The PDK used here is IHP SG13G2 with a modified .lib file: the timing, capacitance and power values were changed, while the .lef, .gds and wire RC files are unchanged. All results below are for the modified .lib, and differ from what the original PDK gives.

### config.mk
export PLATFORM = ihp-sg13g2
export DESIGN_NAME = config_sequencer
export DESIGN_NICKNAME = d
export VERILOG_FILES = /design/src/rtl/config_sequencer.sv
export SDC_FILE = /design/constraint.sdc
export NUM_CORES = 1
export LEC_CHECK = 0
export BUFFER_PORTS_ARGS = -buffer_cell sg13g2_buf_2
export CAP_MARGIN = 20
export CORE_ASPECT_RATIO = 1.4
export CORE_MARGIN = 20
export CORE_UTILIZATION = 30
export DETAILED_ROUTE_END_ITERATION = 12
export LIB_FILES = /design/modified/sg13g2_stdcell_typ_1p20V_25C.lib
export SETUP_SLACK_MARGIN = 0.02
export SLEW_MARGIN = 10
export SYNTH_ARGS = -nofsm -noshare
export SYNTH_HDL_FRONTEND = slang
export SYNTH_SLANG_ARGS = --single-unit
### constraint.sdc
create_clock -name clk -period 1.8 [get_ports clk]
set_clock_uncertainty 0.1 [all_clocks]
set_input_delay 0.36 -clock clk [delete_from_list [all_inputs] [get_ports clk]]
set_output_delay 0.36 -clock clk [all_outputs]
set_load 0.005 [all_outputs]
### src/rtl/config_sequencer.sv
// Config command front end: single/burst write/read commands to the node
// configurator, read data returned through a 2-entry response FIFO.
module config_sequencer #(
  parameter int CDW   = 21,
  parameter int CAW   = 15,
  parameter int ATW   = 3,
  parameter int LEN_W = 8
) (
  input  logic             clk,
  input  logic             rst,
  input  logic             cmd_valid,
  output logic             cmd_ready,
  input  logic [1:0]       cmd_op,
  input  logic [CAW-1:0]   cmd_addr,
  input  logic [LEN_W-1:0] cmd_len,
  input  logic             wdat_valid,
  output logic             wdat_ready,
  input  logic [CDW-1:0]   wdat_data,
  output logic             rsp_valid,
  input  logic             rsp_ready,
  output logic [CDW-1:0]   rsp_data,
  output logic             rsp_last,
  output logic             busy,
  output logic             config_we,
  output logic [CAW-1:0]   config_waddr,
  output logic [CDW-1:0]   config_wdata,
  output logic             config_re,
  output logic [CAW-1:0]   config_raddr,
  input  logic [CDW-1:0]   config_rdata,
  input  logic             config_clear_done
);

  localparam int LW = CAW - ATW;

  typedef enum logic [1:0] {
    S_IDLE,
    S_WR,
    S_RD,
    S_CLR
  } state_t;

  state_t           state_q, state_d;
  logic [CAW-1:0]   addr_q, addr_d;
  logic [LEN_W-1:0] cnt_q, cnt_d;
  logic             wr_fire;
  logic             rd_issue;
  logic             infl_q;
  logic             infl_last_q;

  logic [CDW:0]     mem [2];
  logic             rptr_q, wptr_q;
  logic [1:0]       fcnt_q;
  logic             push, pop;
  logic             rd_room;

  // Low field wraps; the type field pins a burst to its region.
  function automatic logic [CAW-1:0] addr_inc(input logic [CAW-1:0] a);
    return {a[CAW-1:LW], a[LW-1:0] + LW'(1)};
  endfunction

  assign push = infl_q;
  assign pop  = rsp_valid & rsp_ready;

  // A pop this cycle frees the slot the new read lands in two edges later.
  assign rd_room = ({1'b0, fcnt_q} + {2'b0, infl_q})
                 < (3'd2 + {2'b0, pop});

  always_comb begin
    state_d    = state_q;
    addr_d     = addr_q;
    cnt_d      = cnt_q;
    cmd_ready  = 1'b0;
    wdat_ready = 1'b0;
    wr_fire    = 1'b0;
    rd_issue   = 1'b0;
    unique case (state_q)
      S_IDLE: begin
        cmd_ready = 1'b1;
        if (cmd_valid) begin
          addr_d  = cmd_addr;
          cnt_d   = cmd_op[1] ? cmd_len : '0;
          state_d = cmd_op[0] ? S_RD : S_WR;
        end
      end
      S_WR: begin
        wdat_ready = 1'b1;
        if (wdat_valid) begin
          wr_fire = 1'b1;
          addr_d  = addr_inc(addr_q);
          cnt_d   = cnt_q - LEN_W'(1);
          if (cnt_q == '0) begin
            if (addr_q == '0 && wdat_data[1] && !config_clear_done)
              state_d = S_CLR;
            else
              state_d = S_IDLE;
          end
        end
      end
      S_RD: begin
        if (rd_room) begin
          rd_issue = 1'b1;
          addr_d   = addr_inc(addr_q);
          cnt_d    = cnt_q - LEN_W'(1);
          if (cnt_q == '0)
            state_d = S_IDLE;
        end
      end
      S_CLR: begin
        if (config_clear_done)
          state_d = S_IDLE;
      end
      default: state_d = S_IDLE;
    endcase
    if (rst) begin
      cmd_ready  = 1'b0;
      wdat_ready = 1'b0;
      wr_fire    = 1'b0;
      rd_issue   = 1'b0;
    end
  end

  always_ff @(posedge clk) begin
    if (rst) begin
      state_q      <= S_IDLE;
      addr_q       <= '0;
      cnt_q        <= '0;
      config_we    <= 1'b0;
      config_waddr <= '0;
      config_wdata <= '0;
      infl_q       <= 1'b0;
      infl_last_q  <= 1'b0;
    end else begin
      state_q     <= state_d;
      addr_q      <= addr_d;
      cnt_q       <= cnt_d;
      config_we   <= wr_fire;
      infl_q      <= rd_issue;
      infl_last_q <= rd_issue && (cnt_q == '0);
      if (wr_fire) begin
        config_waddr <= addr_q;
        config_wdata <= wdat_data;
      end
    end
  end

  always_ff @(posedge clk) begin
    if (rst) begin
      mem[0] <= '0;
      mem[1] <= '0;
      rptr_q <= 1'b0;
      wptr_q <= 1'b0;
      fcnt_q <= '0;
    end else begin
      if (push) begin
        mem[wptr_q] <= {infl_last_q, config_rdata};
        wptr_q      <= ~wptr_q;
      end
      if (pop)
        rptr_q <= ~rptr_q;
      fcnt_q <= fcnt_q + {1'b0, push} - {1'b0, pop};
    end
  end

  assign rsp_valid    = (fcnt_q != '0);
  assign rsp_data     = rsp_valid ? mem[rptr_q][CDW-1:0] : '0;
  assign rsp_last     = rsp_valid ? mem[rptr_q][CDW] : 1'b0;
  assign config_re    = rd_issue;
  assign config_raddr = addr_q;
  assign busy         = !rst && ((state_q != S_IDLE) || rsp_valid || infl_q);

endmodule

### ihp-sg13g2_excerpts/config.mk
# Some lines of ihp-sg13g2/config.mk
# A value set with ?= is a default, which the design's own settings replace.
export DONT_USE_CELLS += \
sg13g2_lgcp_1 \
sg13g2_sighold \
sg13g2_slgcp_1 \
sg13g2_dfrbp_2
export CORE_MARGIN ?= 17.5
export PLACE_DENSITY ?= 0.65
export MIN_ROUTING_LAYER    ?= Metal2
export MAX_ROUTING_LAYER    ?= Metal5
### ihp-sg13g2_excerpts/tech.lef
# Some lines of ihp-sg13g2/lef/sg13g2_tech.lef
LAYER Metal2
  TYPE ROUTING ;
  DIRECTION VERTICAL ;
  PITCH 0.48 ;
  WIDTH 0.20 ;
END Metal2
LAYER Metal3
  TYPE ROUTING ;
  DIRECTION HORIZONTAL ;
  PITCH 0.42 ;
  WIDTH 0.20 ;
END Metal3
LAYER Metal4
  TYPE ROUTING ;
  DIRECTION VERTICAL ;
  PITCH 0.48 ;
  WIDTH 0.20 ;
END Metal4
LAYER Metal5
  TYPE ROUTING ;
  DIRECTION HORIZONTAL ;
  PITCH 0.42 ;
  WIDTH 0.20 ;
END Metal5
# Some lines of ihp-sg13g2/lef/sg13g2_stdcell.lef
SITE CoreSite
  CLASS CORE ;
  SIZE 0.48 BY 3.78 ;
END CoreSite
### ihp-sg13g2_excerpts/setRC.tcl
# Some lines of ihp-sg13g2/setRC.tcl
# kohm/um and pF/um, for estimates until the routed wires are extracted.
set_layer_rc -layer Metal2 -resistance 2.53519E-03 -capacitance 1.69121E-04
set_layer_rc -layer Metal3 -resistance 1.54329E-03 -capacitance 1.82832E-04
set_layer_rc -layer Metal4 -resistance 6.31424E-04 -capacitance 1.66454E-04
set_layer_rc -layer Metal5 -resistance 6.84051E-04 -capacitance 8.57431E-05
set_wire_rc -signal -resistance 2.07259E-03 -capacitance 1.73072E-04
set_wire_rc -clock -resistance 2.48603E-03 -capacitance 1.44812E-04
### ihp-sg13g2_excerpts/modified/cells.lib
/* modified .lib (not the original values) */
/* An excerpt, not the whole library; the values are the modified ones that the flow read. It holds,
   for a selection of cell families, the type with the most instances after synthesis of run 1. Some
   cells of the worst setup path after synthesis of run 1 are included. Some of that path's arcs
   have their delay table, with only the index points near the path's slews and loads. Where several
   tables fit an arc's edges, the slowest sets its delay; tables that set no delay on this path are
   left out. The other tables are samples, cut to their first index points. Other cells, attributes
   and tables are omitted. */
/* /design/modified/sg13g2_stdcell_typ_1p20V_25C.lib (modified) */
library (sg13g2_stdcell_typ_1p20V_25C) {
  delay_model : table_lookup;
  capacitive_load_unit (1,pf);
  leakage_power_unit : "1pW";
  time_unit : "1ns";
  voltage_unit : "1V";
  nom_voltage : 1.2;
  power_lut_template (POWER_7x7ds1) {
    variable_1 : input_transition_time;
    variable_2 : total_output_net_capacitance;
  }
  lu_table_template (TIMING_DELAY_7x7ds1) {
    variable_1 : input_net_transition;
    variable_2 : total_output_net_capacitance;
  }
  power_lut_template (passive_POWER_7x1ds1) {
    variable_1 : input_transition_time;
  }
  cell (sg13g2_a21oi_1) {
    area : 9.072;
    cell_leakage_power : 56.0937;
    pin (Y) {
      direction : "output";
      function : "!((A1*A2)+B1)";
    }
    pin (A1) {
      direction : "input";
      capacitance : 0.00346601;
    }
    pin (A2) {
      direction : "input";
      capacitance : 0.00350691;
    }
    pin (B1) {
      direction : "input";
      capacitance : 0.00331003;
    }
  }
  cell (sg13g2_a221oi_1) {
    area : 14.5152;
    pin (Y) {
      direction : "output";
      function : "!((A1*A2)+(B1*B2)+C1)";
      timing () {
        related_pin : "A2";
        timing_sense : negative_unate;
        timing_type : combinational;
        when : "(A1 * B1 * !B2 * !C1)";
        cell_rise (TIMING_DELAY_7x7ds1) {
          index_1 ("0.0186, 0.0966, 0.174");
          index_2 ("0.001, 0.0234");
          values ( \
            "0.145904, 0.391483", \
            "0.183132, 0.430258", \
            "0.208423, 0.459063" \
          );
        }
      }
    }
    pin (A1) {
      direction : "input";
      capacitance : 0.00341153;
    }
    pin (A2) {
      direction : "input";
      capacitance : 0.00345284;
    }
    pin (B1) {
      direction : "input";
      capacitance : 0.00336321;
    }
    pin (B2) {
      direction : "input";
      capacitance : 0.00347368;
    }
    pin (C1) {
      direction : "input";
      capacitance : 0.00328429;
    }
  }
  cell (sg13g2_and2_1) {
    area : 9.072;
    cell_leakage_power : 57.7962;
    pin (X) {
      direction : "output";
      function : "(A*B)";
      timing () {
        related_pin : "A";
        timing_sense : positive_unate;
        timing_type : combinational;
        cell_rise (TIMING_DELAY_7x7ds1) {
          index_1 ("0.0186, 0.0966, 0.174");
          index_2 ("0.001, 0.0234, 0.039");
          values ( \
            "0.107402, 0.218833, 0.289632", \
            "0.159549, 0.272557, 0.343233", \
            "0.19377, 0.308116, 0.379158" \
          );
        }
      }
    }
    pin (A) {
      direction : "input";
      capacitance : 0.00294937;
    }
    pin (B) {
      direction : "input";
      capacitance : 0.0029419;
    }
  }
  cell (sg13g2_buf_1) {
    area : 7.2576;
    cell_leakage_power : 68.3965;
    pin (X) {
      direction : "output";
      function : "A";
    }
    pin (A) {
      direction : "input";
      capacitance : 0.00228602;
    }
  }
  cell (sg13g2_buf_16) {
    area : 45.36;
    pin (X) {
      direction : "output";
      function : "A";
      timing () {
        related_pin : "A";
        timing_sense : positive_unate;
        timing_type : combinational;
        cell_rise (TIMING_DELAY_7x7ds1) {
          index_1 ("0.0186, 0.0966, 0.174");
          index_2 ("0.001, 0.3744");
          values ( \
            "0.0856335, 0.198811", \
            "0.143223, 0.258227", \
            "0.18058, 0.298668" \
          );
        }
      }
    }
    pin (A) {
      direction : "input";
      capacitance : 0.0172204;
    }
  }
  cell (sg13g2_dfrbpq_1) {
    area : 48.9888;
    cell_leakage_power : 193.996;
    pin (Q) {
      direction : "output";
      function : "IQ";
      timing () {
        related_pin : "CLK";
        timing_sense : non_unate;
        timing_type : rising_edge;
        cell_rise (TIMING_DELAY_7x7ds1) {
          index_1 ("0.0186, 0.0966");
          index_2 ("0.001, 0.0234, 0.039");
          values ( \
            "0.226652, 0.321256, 0.384064", \
            "0.28113, 0.376568, 0.439544" \
          );
        }
      }
    }
    pin (CLK) {
      direction : "input";
      capacitance : 0.00351749;
      internal_power () {
        rise_power (passive_POWER_7x1ds1) {
          index_1 ("0.0186, 0.0966, 0.174");
          values ( \
            "0.00806416, 0.00778216, 0.00780144" \
          );
        }
      }
    }
    pin (D) {
      direction : "input";
      capacitance : 0.00180292;
    }
    pin (RESET_B) {
      direction : "input";
      capacitance : 0.00646006;
    }
    ff (IQ,IQN) {
      clear : "RESET_B'";
      clocked_on : "CLK";
      next_state : "D";
    }
  }
  cell (sg13g2_inv_1) {
    area : 5.4432;
    cell_leakage_power : 31.5016;
    pin (Y) {
      direction : "output";
      function : "!(A)";
      timing () {
        related_pin : "A";
        timing_sense : negative_unate;
        timing_type : combinational;
        cell_rise (TIMING_DELAY_7x7ds1) {
          index_1 ("0.0186, 0.0966, 0.174");
          index_2 ("0.001, 0.0234, 0.039");
          values ( \
            "0.031464, 0.129892, 0.19605", \
            "0.0609451, 0.19489, 0.263683", \
            "0.0756727, 0.246376, 0.323193" \
          );
        }
      }
    }
    pin (A) {
      direction : "input";
      capacitance : 0.00309685;
    }
  }
  cell (sg13g2_mux2_1) {
    area : 18.144;
    cell_leakage_power : 152.73;
    pin (X) {
      direction : "output";
      function : "(!S*A0)+(S*A1)";
      timing () {
        related_pin : "A0";
        timing_sense : positive_unate;
        timing_type : combinational;
        cell_rise (TIMING_DELAY_7x7ds1) {
          index_1 ("0.0186, 0.0966");
          index_2 ("0.001, 0.0234");
          values ( \
            "0.0769849, 0.1458", \
            "0.111591, 0.18073" \
          );
        }
      }
    }
    pin (A0) {
      direction : "input";
      capacitance : 0.00375374;
    }
    pin (A1) {
      direction : "input";
      capacitance : 0.00389422;
    }
    pin (S) {
      direction : "input";
      capacitance : 0.00681792;
    }
  }
  cell (sg13g2_nand2_1) {
    area : 7.2576;
    cell_leakage_power : 42.2477;
    pin (Y) {
      direction : "output";
      function : "!(A*B)";
      internal_power () {
        related_pin : "B";
        rise_power (POWER_7x7ds1) {
          index_1 ("0.0186, 0.0966, 0.174");
          index_2 ("0.001, 0.0234");
          values ( \
            "0.00209078, 0.00224892", \
            "0.00192727, 0.00210301", \
            "0.00205197, 0.00203692" \
          );
        }
      }
    }
    pin (A) {
      direction : "input";
      capacitance : 0.00277049;
    }
    pin (B) {
      direction : "input";
      capacitance : 0.002859;
    }
  }
  cell (sg13g2_nand2b_2) {
    area : 14.5152;
    pin (Y) {
      direction : "output";
      function : "!(!A_N*B)";
      timing () {
        related_pin : "A_N";
        timing_sense : positive_unate;
        timing_type : combinational;
        cell_rise (TIMING_DELAY_7x7ds1) {
          index_1 ("0.0186, 0.0966, 0.174");
          index_2 ("0.001, 0.0468");
          values ( \
            "0.114752, 0.230229", \
            "0.181361, 0.2979", \
            "0.226362, 0.344814" \
          );
        }
      }
    }
    pin (A_N) {
      direction : "input";
      capacitance : 0.00211169;
    }
    pin (B) {
      direction : "input";
      capacitance : 0.00539103;
    }
  }
  cell (sg13g2_nor2_1) {
    area : 7.2576;
    cell_leakage_power : 29.0232;
    pin (Y) {
      direction : "output";
      function : "!(A+B)";
    }
    pin (A) {
      direction : "input";
      capacitance : 0.00294946;
    }
    pin (B) {
      direction : "input";
      capacitance : 0.00283149;
    }
  }
  cell (sg13g2_nor2_2) {
    area : 10.8864;
    pin (Y) {
      direction : "output";
      function : "!(A+B)";
      timing () {
        related_pin : "B";
        timing_sense : negative_unate;
        timing_type : combinational;
        cell_fall (TIMING_DELAY_7x7ds1) {
          index_1 ("0.0186, 0.0966, 0.174");
          index_2 ("0.001, 0.0234");
          values ( \
            "0.0264745, 0.0637979", \
            "0.0517686, 0.116647", \
            "0.0650996, 0.151238" \
          );
        }
      }
    }
    pin (A) {
      direction : "input";
      capacitance : 0.00562922;
    }
    pin (B) {
      direction : "input";
      capacitance : 0.00543619;
    }
  }
  cell (sg13g2_o21ai_1) {
    area : 9.072;
    cell_leakage_power : 73.4512;
    pin (Y) {
      direction : "output";
      function : "!((A1+A2)*B1)";
      timing () {
        related_pin : "A1";
        timing_sense : negative_unate;
        timing_type : combinational;
        cell_fall (TIMING_DELAY_7x7ds1) {
          index_1 ("0.0186, 0.0966");
          index_2 ("0.001, 0.0234, 0.039");
          values ( \
            "0.0523673, 0.159764, 0.232888", \
            "0.0827298, 0.199507, 0.273161" \
          );
        }
      }
      internal_power () {
        related_pin : "B1";
        rise_power (POWER_7x7ds1) {
          index_1 ("0.0186, 0.0966, 0.174");
          index_2 ("0.001, 0.0234");
          values ( \
            "0.00119104, 0.00155222", \
            "0.00108318, 0.00138622", \
            "0.00118746, 0.00128449" \
          );
        }
      }
    }
    pin (A1) {
      direction : "input";
      capacitance : 0.00448416;
    }
    pin (A2) {
      direction : "input";
      capacitance : 0.004443;
    }
    pin (B1) {
      direction : "input";
      capacitance : 0.00426881;
    }
  }
  cell (sg13g2_or2_1) {
    area : 9.072;
    cell_leakage_power : 42.5112;
    pin (X) {
      direction : "output";
      function : "(A+B)";
      timing () {
        related_pin : "A";
        timing_sense : positive_unate;
        timing_type : combinational;
        cell_rise (TIMING_DELAY_7x7ds1) {
          index_1 ("0.0186, 0.0966");
          index_2 ("0.001, 0.0234, 0.039");
          values ( \
            "0.0563667, 0.122341, 0.165774", \
            "0.0935304, 0.160028, 0.203514" \
          );
        }
      }
    }
    pin (A) {
      direction : "input";
      capacitance : 0.00316;
    }
    pin (B) {
      direction : "input";
      capacitance : 0.00294031;
    }
  }
  cell (sg13g2_tiehi) {
    area : 7.2576;
    cell_leakage_power : 31.3557;
    pin (L_HI) {
      direction : "output";
      function : "1";
    }
  }
  cell (sg13g2_xnor2_1) {
    area : 14.5152;
    cell_leakage_power : 70.1161;
    pin (Y) {
      direction : "output";
      function : "!(A^B)";
      timing () {
        related_pin : "A";
        timing_sense : non_unate;
        timing_type : combinational;
        cell_rise (TIMING_DELAY_7x7ds1) {
          index_1 ("0.0186, 0.0966, 0.174");
          index_2 ("0.001, 0.0234");
          values ( \
            "0.083226, 0.285215", \
            "0.125365, 0.334432", \
            "0.151542, 0.376942" \
          );
        }
      }
    }
    pin (A) {
      direction : "input";
      capacitance : 0.00545314;
    }
    pin (B) {
      direction : "input";
      capacitance : 0.00493566;
    }
  }
}
Results with the modified .lib:
* The excerpt's cells in the synthesized netlist of run 1
** Cells by type
- dfrbpq_1 :: count 113, total area 5535.7 um^2
- nand2_1 :: count 94, total area 682.2 um^2
- o21ai_1 :: count 59, total area 535.2 um^2
- a21oi_1 :: count 57, total area 517.1 um^2
- nor2_1 :: count 35, total area 254.0 um^2
- inv_1 :: count 35, total area 190.5 um^2
- mux2_1 :: count 23, total area 417.3 um^2
- or2_1 :: count 20, total area 181.4 um^2
- buf_1 :: count 20, total area 145.2 um^2
- and2_1 :: count 5, total area 45.4 um^2
- a221oi_1 :: count 4, total area 58.1 um^2
- xnor2_1 :: count 4, total area 58.1 um^2
- buf_16 :: count 3, total area 136.1 um^2
- nand2b_2 :: count 2, total area 29.0 um^2
- nor2_2 :: count 2, total area 21.8 um^2
- tiehi :: count 1, total area 7.3 um^2
- types not in the excerpt (17) :: count 166, total area 1836.7 um^2
- total :: count 643, total area 10651.0 um^2

* Worst setup path after synthesis of run 1, arc by arc
No wires, ideal clock.
** Launch
- Path type :: register -> register
- Launch clock arrival :: 0.0000 ns
** Arcs
- dfrbpq_1 :: timing arc CLK -> Q, edge in and out rise -> rise, slew at the input 0.0000 ns, load capacitance 0.0175 pF, cell delay 0.2832 ns, output arrival 0.2832 ns
- buf_16 :: timing arc A -> X, edge in and out rise -> rise, slew at the input 0.1168 ns, load capacitance 0.0377 pF, cell delay 0.1644 ns, output arrival 0.4476 ns
- nand2b_2 :: timing arc A_N -> Y, edge in and out rise -> rise, slew at the input 0.0426 ns, load capacitance 0.0244 pF, cell delay 0.1945 ns, output arrival 0.6421 ns
- nor2_2 :: timing arc B -> Y, edge in and out rise -> fall, slew at the input 0.1132 ns, load capacitance 0.0034 pF, cell delay 0.0621 ns, output arrival 0.7042 ns
- a221oi_1 :: timing arc A2 -> Y, edge in and out fall -> rise, slew at the input 0.0431 ns, load capacitance 0.0088 pF, cell delay 0.2432 ns, output arrival 0.9474 ns
- buf_8 :: timing arc A -> X, edge in and out rise -> rise, slew at the input 0.2205 ns, load capacitance 0.0658 pF, cell delay 0.2384 ns, output arrival 1.1858 ns
- buf_16 :: timing arc A -> X, edge in and out rise -> rise, slew at the input 0.0816 ns, load capacitance 0.0461 pF, cell delay 0.1460 ns, output arrival 1.3317 ns
- o21ai_1 :: timing arc A1 -> Y, edge in and out rise -> fall, slew at the input 0.0431 ns, load capacitance 0.0034 pF, cell delay 0.0740 ns, output arrival 1.4057 ns
- a21oi_1 :: timing arc A2 -> Y, edge in and out fall -> rise, slew at the input 0.0641 ns, load capacitance 0.0018 pF, cell delay 0.0936 ns, output arrival 1.4994 ns
** End of the path
- Data arrival time :: 1.4994 ns
- Data required time :: 1.5026 ns
- Setup slack :: 0.0033 ns

Results with the modified .lib:
==> out/metrics.yaml, run 1 <==
status:
  status: "complete, but fails checks"
  violations: "max-fanout violations, negative setup slack"
die:
  dieArea_um2: 52400
  rows: 58
  initial_core_util_pct: 30.6
  die_w_um: 199
  dieHeight_um: 263
  nWellTaps: 0
  io_pins: 152
  design.core.area_um2: 34800
sta:
  rsz0062_at_grt: "yes"
  tightest_slew_ps: 420
  fin_ws_ps: -292
  fmax_ghz: 0.478
  setup_viol: 79
  max-slew-margin-rel_pct: 83.2
  finalCritPeriodShare_pct: 116
  min_period_ps: 2090
  hold_viol: 0
  slew_viol_final: 0
  drv_fanout: 1
clock_tree:
  clk_pin_slew_ps: 40
  cts_tree: "built"
  clock_path_buffers: 3
  cts_made_buffers: 49
  clk_latency_ps: 610
  cts_root_buf: "buf_8"
  cts.sinks: 113
  h-tree-depth: 5
synthesis:
  synth.distinct_cells: 33
  ys_warn_count: 1
  postSynthCellCount: 643
  ys_seq_elements: 113
  avgSynthCellArea_um2: 16.6
  ys_seq_area_share_pct: 52.0
  synth_flop_cell: "dfrbpq_1"
  synth_area_um2: 10700
critical_path:
  required_ps: 1340
  cp_max_fo: 8
  arrival_ps: 1630
  r2r_start: "state_q[0]"
  reg2regPathDepth: 9
  crit_chain: "buf_8, buf_16, nand2b_1, a21oi_2, buf_2"
  rr_endpoint: "config_wdata[10]"
  slowest_stage: "dfrbpq_2"
  crit_end: "rsp_data[19]"
  startpoint_type: "flip-flop"
  cp-end-kind: "output pin"
  r2r_slack_ps: -90
  slowest_delay_ps: 290
  crit_type: "flip-flop to output pin"
power_and_ir_drop:
  leakagePower_nw: 683
  totalPowerFinal_w: 0.00737
  powerDensity_nw_per_um2: 425
  ir_worst_vdd_v: 0.0110
global_route:
  grt_pass1_wl_mm: 39.4
  antenna_found_initial: 0
  overflow: 0
  grt_start_max_net_pins: 17
  grt_pass1_vias: 5951
  grtUsageTotal_pct: 6.59
detailed_routing:
  routed-via-count: 5627
  avgRoutedWirePerCell_um: 23.6
  wl_mm: 26.1
  dr.pass1.iters: 4
  ant_nets: 0
  drt-initial-drc-count: 187
  vias_per_cell: 5.09
  drcViolationCount: 0
min_path:
  hold_path.class: "primary input to flip-flop"
  holdCritStartpoint: "cmd_len[5]"
placement:
  dpl.hpwl_mm: 19.1
  gp_congestion: 0.542
  io_buffers: 151
  dp_slack_ps: -82.2
  dpl_cell_area_um2: 13400
final_layout:
  finish.instance_area_um2: 17400
  final_common_cell: "buf_2"
  fillers: 1939
  final_cell_mix: "buf_2 (166), tiehi (113), dfrbpq_1 (102), buf_8 (72), o21ai_1 (59)"
  area_delta_synth_final_pct: 62.9
  nets: 1165
  diodes: 0
  final_layout_size_suffix_gt1_share_pct: 33.8
job:
  drv_cap: 0
==> where the power goes <==
part | switching, W | internal, W
registers | 0.000124 | 0.00271
clock network | 0.00114 | 0.00177
logic | 0.000895 | 0.000733
==> worst max-delay path, delay by kind of cell (launching register included) <==
kind	cells	cell delay, ps
AOI/OAI and AO/OA	1	120
buffers and inverters	3	430
DFF	1	290
and+or+nand+nor	1	180
==> synth_stat cells (2+ instances only) <==
cell type	count	area share, %
buf_1	20	1.4
nand3_1	8	0.68
nand2_1	94	6.4
nor4_1	3	0.31
nor2_2	2	0.20
a22oi_1	35	3.6
or4_1	3	0.41
nand2b_1	35	3.0
and3_1	2	0.24
nor2b_1	27	2.3
nand4_1	3	0.31
buf_2	13	1.1
buf_4	5	0.68
or2_1	20	1.7
buf_16	3	1.3
dfrbpq_1	113	52
o21ai_1	59	5.0
nor2_1	35	2.4
nor3_1	13	1.1
buf_8	11	2.4
a221oi_1	4	0.55
nor3_2	4	0.61
xnor2_1	4	0.55
and2_1	5	0.43
inv_1	35	1.8
mux2_1	23	3.9
a21oi_1	57	4.9
nand2b_2	2	0.27
==> cell families after synthesis <==
kind of cell | Yosys count | share of synthesized area (%)
xor gates and xnor gates | 4 | 0.545
AOI/OAI and AO/OA | 156 | 14.1
other | 1 | 0.0681
DFF | 113 | 52.0
muxes | 23 | 3.92
and+or+nand+nor | 258 | 20.7
buffers and inverters | 88 | 8.72
==> metal layers <==
metal	GRT usage, %	share of wire [%]	vias up	wire length [um]
Metal4	0.0843	2.1	0	556
Metal3	9.50	39	69	10200
Metal1	-	-	3056	-
Metal2	17.7	59	2502	15300
Metal5	0	0	-	0
==> layout make-up <==
type / count / area [um^2] / area share [%]
sequential: 113 / 5560 / 32.0
multi-input combinational: 441 / 4420 / 25.4
tie: 113 / 820 / 4.73
timing repair buffer: 338 / 4630 / 26.7
inverter: 36 / 210 / 1.21
clock buffer: 64 / 1720 / 9.92
==> flip-flops by register name, summed over array words and instances (netlist names), named ones only <==
name and count:
mem 44, config_wdata 21, config_raddr 15, config_waddr 15, cnt_q 8, fcnt_q 2
state_q 2, config_we 1, infl_last_q 1, infl_q 1, rptr_q 1, wptr_q 1
==> stage by stage <==
step | instances | util, % | TNS (ps) | hold slack (ps)
after floorplan | 755 | - | 0 | 301
after global routing | 1105 | 49.8 | -19020 | 5.46
final | 1105 | 49.8 | -8540 | 25.1
after CTS | 1097 | 48.2 | -9720 | 0.581
after global placement | 963 | 38.5 | -823 | 311
after detailed placement | 963 | 38.5 | -755 | 320
==> worst min path at each step <==
stage | end | slack [ps] | cells past startpoint
6_report | cnt_q[5] | 30 | 4
5_1_grt | cnt_q[4] | 5 | 4
4_1_cts | config_raddr[10] | 0.6 | 4
3_5_place_dp | mem[1][21] | 320 | 1
3_3_place_gp | mem[1][21] | 310 | 1
2_1_floorplan | mem[1][21] | 300 | 1
==> timing repair <==
item                                   4_1_cts  5_1_grt
pin swaps                                   69       34
endpoints found under the hold margin       71        2
gates resized for setup                    101       60
setup endpoints to repair                   75       97
hold buffers                                50        2
setup buffers                               23       11
Power figures use the tool's default switching activity.
==> run 2, diff against run 1 <==
==> config.mk (replaced) <==
export PLATFORM = ihp-sg13g2
export DESIGN_NAME = config_sequencer
export DESIGN_NICKNAME = d
export VERILOG_FILES = /design/src/rtl/config_sequencer.sv
export SDC_FILE = /design/constraint.sdc
export NUM_CORES = 1
export LEC_CHECK = 0
export BUFFER_PORTS_ARGS = -buffer_cell sg13g2_buf_4
export CAP_MARGIN = 20
export CORE_ASPECT_RATIO = 1.4
export CORE_UTILIZATION = 30
export DETAILED_ROUTE_END_ITERATION = 12
export LIB_FILES = /design/modified/sg13g2_stdcell_typ_1p20V_25C.lib
export SETUP_SLACK_MARGIN = 0.02
export SLEW_MARGIN = 25
export SYNTH_ARGS = -nofsm -noshare
export SYNTH_HDL_FRONTEND = slang
export SYNTH_SLANG_ARGS = --single-unit
Results with the modified .lib:
==> out/metrics.yaml, run 2 (synthesis results as in run 1) <==
sta:
  min_period_ps: 2140  # +52.2 ps
  max-slew-margin-rel_pct: 85.9  # +2.7 points
  tightest_slew_ps: 353  # -67.5 ps
  setup_viol: 47  # -41%
  fin_ws_ps: -345  # -52.2 ps
  hold_viol: 0  # unchanged
  finalCritPeriodShare_pct: 119  # +2.9 points
  drv_fanout: 1  # unchanged
  fmax_ghz: 0.466  # -2.4%
  rsz0062_at_grt: "yes"
  slew_viol_final: 0  # unchanged
die:
  dieHeight_um: 258  # -1.9%
  nWellTaps: 0  # unchanged
  initial_core_util_pct: 30.6  # unchanged
  design.core.area_um2: 34800  # unchanged
  io_pins: 152  # unchanged
  die_w_um: 194  # -2.5%
  dieArea_um2: 50100  # -4.4%
  rows: 58  # unchanged
clock_tree:
  clk_latency_ps: 610  # about the same
  clk_pin_slew_ps: 40  # about the same
  cts_root_buf: "buf_8"
  cts.sinks: 113  # unchanged
  cts_made_buffers: 49  # unchanged
  clock_path_buffers: 3  # unchanged
  h-tree-depth: 5  # unchanged
  cts_tree: "built"
detailed_routing:
  wl_metal4_um: 550  # -1.1%
  dr_wl_metal3_mm: 9.95  # -2.8%
  ant_nets: 0  # unchanged
  dr.pass1.iters: 4  # unchanged
  wl_metal2_mm: 15.7  # +2.2%
  avgRoutedWirePerCell_um: 23.4  # -1.2%
  wl_mm: 26.2  # +0.21%
  routed-via-count: 5707  # +1.4%
  drt-initial-drc-count: 291  # +56%
  drcViolationCount: 0  # unchanged
  vias_per_cell: 5.09  # about the same
placement:
  gp_congestion: 0.513  # -5.3%
  io_buffers: 151  # unchanged
  dpl.hpwl_mm: 18.7  # -2.2%
  dp_cells: 966  # +0.31%
global_route:
  grt_start_max_net_pins: 17  # unchanged
  grt_pass1_vias: 5842  # -1.8%
  overflow: 0  # unchanged
  grtUsageTotal_pct: 6.73  # +0.14 points
  grt_pass1_wl_mm: 38.7  # -1.8%
  antenna_found_initial: 0  # unchanged
power_and_ir_drop:
  leakagePower_nw: 665  # -2.6%
  ir_worst_vdd_v: 0.0131  # +19%
  powerDensity_nw_per_um2: 409  # -3.8%
  totalPowerFinal_w: 0.00745  # +1.1%
final_layout:
  largest_reg_flops: 44  # unchanged
  largest-register: "mem"
  final_cell_mix: "buf_4 (155), tiehi (113), dfrbpq_1 (103), buf_8 (99), nand2_1 (71)"
  diodes: 0  # unchanged
  final_common_cell: "buf_4"
  largestRegisters: "mem: 44 flops, config_wdata: 21 flops"
  final_layout_size_suffix_gt1_share_pct: 33.7  # -0.13 points
  nets: 1181  # +1.4%
  fillers: 1904  # -1.8%
  stdcell_count: 1121  # +1.4%
  area_delta_synth_final_pct: 71.2
critical_path:
  required_ps: 1340  # about the same
  r2r_start: "state_q[0]"
  r2r_slack_ps: -230  # -140 ps
  startpoint_type: "flip-flop"
  cp_max_fo: 8  # unchanged
  reg2regPathDepth: 8  # -1
  rr_endpoint: "cnt_q[2]"
  arrival_ps: 1680  # +50 ps
  crit_end: "rsp_data[7]"
  cp-end-kind: "output pin"
  crit_type: "flip-flop to output pin"
job:
  drv_cap: 0  # unchanged
status:
  violations: "max-fanout violations, negative setup slack"
  status: "complete, but fails checks"
min_path:
  hold_path.class: "primary input to flip-flop"
## run 2: cell types whose count changed in the layout (fill, tap and decap cells not counted), sizes merged
cell,delta
dlygate4sd3,+2
buf,+14
## run 2: area by class of cell
| cell class | instances | area [um^2] | share of cell area [%] |
|---|---|---|---|
| sequential | 113 | 5550 | 30.5 |
| tie | 113 | 820 | 4.50 |
| multi-input combinational | 441 | 4430 | 24.3 |
| inverter | 36 | 210 | 1.15 |
| clock buffer | 64 | 1720 | 9.44 |
| timing repair buffer | 354 | 5500 | 30.2 |
## run 2: layer usage
| metal | global-route usage (%) | part of all wire (%) | vias up |
|---|---|---|---|
| Metal1 | - | - | 3100 |
| Metal2 | 17.8 | 60 | 2520 |
| Metal3 | 9.81 | 38 | 87 |
| Metal4 | 0.0349 | 2.1 | 0 |
| Metal5 | 0 | 0 | - |
## run 2: worst min-delay path by stage
stage | startpoint | to | slack [ps] | cells after the start
after global placement | infl_last_q | mem[1][21] | 310 | 1
after floorplan | infl_last_q | mem[1][21] | 300 | 1
final | cmd_len[6] | cnt_q[6] | 30 | 4
after detailed placement | infl_last_q | mem[1][21] | 320 | 1
after CTS | cmd_addr[3] | config_raddr[3] | 0.6 | 4
after global routing | cmd_addr[4] | config_raddr[4] | 8 | 4
## run 2: timing repair
action	CTS	global route
setup buffers	21	18
hold buffers	52	2
pin swaps	66	30
endpoints found under the setup margin	87	110
gates resized for setup	80	110
hold endpoints to repair	73	2
cloned	0	0
## run 2: through the flow
stage | area [um^2] | setup WS (ps) | hold WS, ps | util [%] | setup TNS, ps
floorplan | 11500 | 64.4 | 301 | - | 0
global placement | 14100 | -123 | 310 | 40.4 | -3510
detailed placement | 14100 | -168 | 322 | 40.4 | -4980
CTS | 17300 | -370 | 0.553 | 49.6 | -11260
global route | 18200 | -475 | 7.98 | 52.4 | -16560
finish | 18200 | -345 | 30.2 | 52.4 | -10810
## run 2: report_power, final
| group | switching [W] | internal (W) |
|---|---|---|
| Sequential | 0.000128 | 0.00271 |
| Clock | 0.00113 | 0.00177 |
| Combinational | 0.000918 | 0.000798 |
| Total | 0.00217 | 0.00528 |
## run 2: critical path, cell delays in order, from the launching register on
cell and delay (ps):
dfrbpq_2 290, buf_8 160, buf_8 140, nand2b_1 160
a21oi_1 140, buf_4 180
==> run 3, diff against run 2 <==
--- a/config.mk
+++ b/config.mk
@@ -6,8 +6,6 @@
 export NUM_CORES = 1
 export LEC_CHECK = 0
 export BUFFER_PORTS_ARGS = -buffer_cell sg13g2_buf_4
-export CAP_MARGIN = 20
-export CORE_ASPECT_RATIO = 1.4
 export CORE_UTILIZATION = 30
 export DETAILED_ROUTE_END_ITERATION = 12
 export LIB_FILES = /design/modified/sg13g2_stdcell_typ_1p20V_25C.lib
Results with the modified .lib:
==> out/metrics.yaml, run 3 (synthesis results as in run 1) <==
critical_path:
  crit_chain: "buf_8, buf_8, nand2_2, a21oi_2, buf_8"
  required_ps: 1340  # about the same
  slowest_delay_ps: 420  # +130 ps
  r2r_slack_ps: -250  # -20 ps
  rr_endpoint: "config_wdata[19]"
  arrival_ps: 1740  # +60 ps
  cp_max_fo: 8  # unchanged
  r2r_start: "state_q[0]"
  cp-end-kind: "output pin"
  reg2regPathDepth: 9  # +1
  cp.buffers_inverters: 3  # unchanged
  slowest_stage: "dfrbpq_2"
  crit_type: "flip-flop to output pin"
  startpoint_type: "flip-flop"
  cpMostUsedCell: "buf_8"
  critPathTopFamily: "buffers and inverters"
placement:
  dpl.hpwl_mm: 19.4  # +3.8%
  dp_cells: 971  # +0.52%
  gp_congestion: 0.544  # +5.9%
  io_buffers: 151  # unchanged
  dpl_cell_area_um2: 14200  # +1.0%
die:
  design.core.area_um2: 34900  # about the same
  initial_core_util_pct: 30.6  # about the same
  die_w_um: 223  # +15%
  dieHeight_um: 223  # -13%
  io_pins: 152  # unchanged
  nWellTaps: 0  # unchanged
  rows: 49  # -16%
  dieArea_um2: 49900  # -0.37%
final_layout:
  largest_reg_flops: 44  # unchanged
  diodes: 0  # unchanged
  final_common_cell: "buf_4"
  final_layout_size_suffix_gt1_share_pct: 38.4  # +4.7 points
  fillers: 1821  # -4.4%
  finish.instance_area_um2: 19000  # +4.1%
  largest-register: "mem"
  largestRegisters: "mem: 44 flops, config_wdata: 21 flops"
  stdcell_count: 1120  # -0.089%
  area_delta_synth_final_pct: 78.2
  final_cell_mix: "buf_4 (154), tiehi (113), buf_8 (103), dfrbpq_1 (98), o21ai_1 (59)"
  nets: 1180  # -0.085%
detailed_routing:
  vias_per_cell: 5.07  # -0.45%
  dr_wl_metal3_mm: 12.0  # +21%
  wl_metal2_mm: 15.6  # -0.38%
  avgRoutedWirePerCell_um: 25.1  # +7.3%
  ant_nets: 0  # unchanged
  dr.pass1.iters: 4  # unchanged
  wl_metal4_um: 406  # -26%
  routed-via-count: 5676  # -0.54%
  dr.max_layer_used: "Metal4"
  wl_mm: 28.1  # +7.2%
  drcViolationCount: 0  # unchanged
  drt-initial-drc-count: 183  # -37%
global_route:
  grt_pass1_wl_mm: 40.5  # +4.7%
  grt_start_max_net_pins: 17  # unchanged
  grt_pass1_vias: 5963  # +2.1%
  overflow: 0  # unchanged
  grtUsageTotal_pct: 7.02  # +0.29 points
  antenna_found_initial: 0  # unchanged
power_and_ir_drop:
  leakagePower_nw: 659  # -0.89%
  ir_worst_vdd_v: 0.00728  # -44%
  powerDensity_nw_per_um2: 404  # -1.0%
clock_tree:
  cts_made_buffers: 49  # unchanged
  cts_root_buf: "buf_8"
  cts.sinks: 113  # unchanged
  clk_latency_ps: 610  # about the same
  cts_tree: "built"
  clock_path_buffers: 3  # unchanged
  clk_pin_slew_ps: 40  # about the same
  h-tree-depth: 5  # unchanged
min_path:
  holdCritStartpoint: "cmd_addr[11]"
  holdPathEnd: "config_raddr[11]"
  hold_depth: 4  # unchanged
  hold_path.class: "primary input to flip-flop"
status:
  violations: "max-fanout violations, negative setup slack"
  status: "complete, but fails checks"
sta:
  rsz0062_at_grt: "yes"
  fmax_ghz: 0.454  # -2.7%
  tightest_slew_ps: 446  # +93.4 ps
  max-slew-margin-rel_pct: 82.2  # -3.7 points
  slew_viol_final: 0  # unchanged
  drv_fanout: 1  # unchanged
  setup_viol: 83  # +77%
  finalCritPeriodShare_pct: 122  # +3.4 points
  hold_viol: 0  # unchanged
  fin_ws_ps: -405  # -60.4 ps
  min_period_ps: 2200  # +60.4 ps
job:
  drv_cap: 0  # unchanged
==> run 3: changes by cell type in the layout (fill, tap and decap cells not counted), sizes merged <==
cell  change
buf       -1
==> run 3: metrics by stage <==
stage	power, W	utilization [%]	setup TNS [ps]	setup WS, ps	hold slack, ps
floorplan	0.00366	-	0	64.4	301
global placement	0.00415	40.8	-3760	-130	313
detailed placement	0.00416	40.8	-3280	-116	332
CTS	0.00728	50.1	-10700	-417	3.47
global route	0.00804	54.5	-25190	-521	17.4
finish	0.00768	54.5	-17200	-405	37.9
==> run 3: how the worst max path moves through the flow <==
| stage | startpoint | end | slack, ps | depth (start not counted) |
|---|---|---|---|---|
| 2_1_floorplan | state_q[0] | config_raddr[6] | 60 | 8 |
| 3_3_place_gp | rst | config_wdata[4] | -130 | 7 |
| 3_5_place_dp | rst | config_wdata[4] | -120 | 7 |
| 4_1_cts | flip-flop | rsp_data[19] | -420 | 4 |
| 5_1_grt | flip-flop | rsp_data[11] | -520 | 4 |
| 6_report | flip-flop | rsp_data[14] | -400 | 5 |
==> run 3: metal layers <==
layer   vias up  track usage [%]
Metal4        0                0
Metal3       58             11.4
Metal5        -                0
Metal1     3089                -
Metal2     2529             17.2
==> run 3: what timing repair did <==
action	4_1_cts	5_1_grt
hold endpoints to repair	75	0
pin swaps	10	92
hold buffers	54	0
endpoints found under the setup margin	95	95
setup buffers	11	22
gates resized for setup	93	167
==> run 3: where the power goes <==
group	switching [W]	total [W]	internal [W]
combinational	0.000997	0.00191	0.000917
sequential	0.000129	0.00284	0.00271
clock	0.00115	0.00292	0.00177
total	0.00228	0.00768	0.00540
==> run 3: cell type report <==
class	instances	area, um^2	area share (%)
sequential	113	5560	29.3
multi-input combinational	441	4590	24.2
clock buffer	64	1720	9.07
tie	113	820	4.32
timing repair buffer	353	6070	32.0
inverter	36	212	1.12
==> run 3: worst register-to-register path, stage delays in order (launching register included) <==
cell and delay [ps]:
dfrbpq_2 320, buf_8 160, nand2b_2 100, nor2_2 130
buf_1 150, and2_2 320, buf_8 230, buf_16 140
nand2_2 110, o21ai_1 90
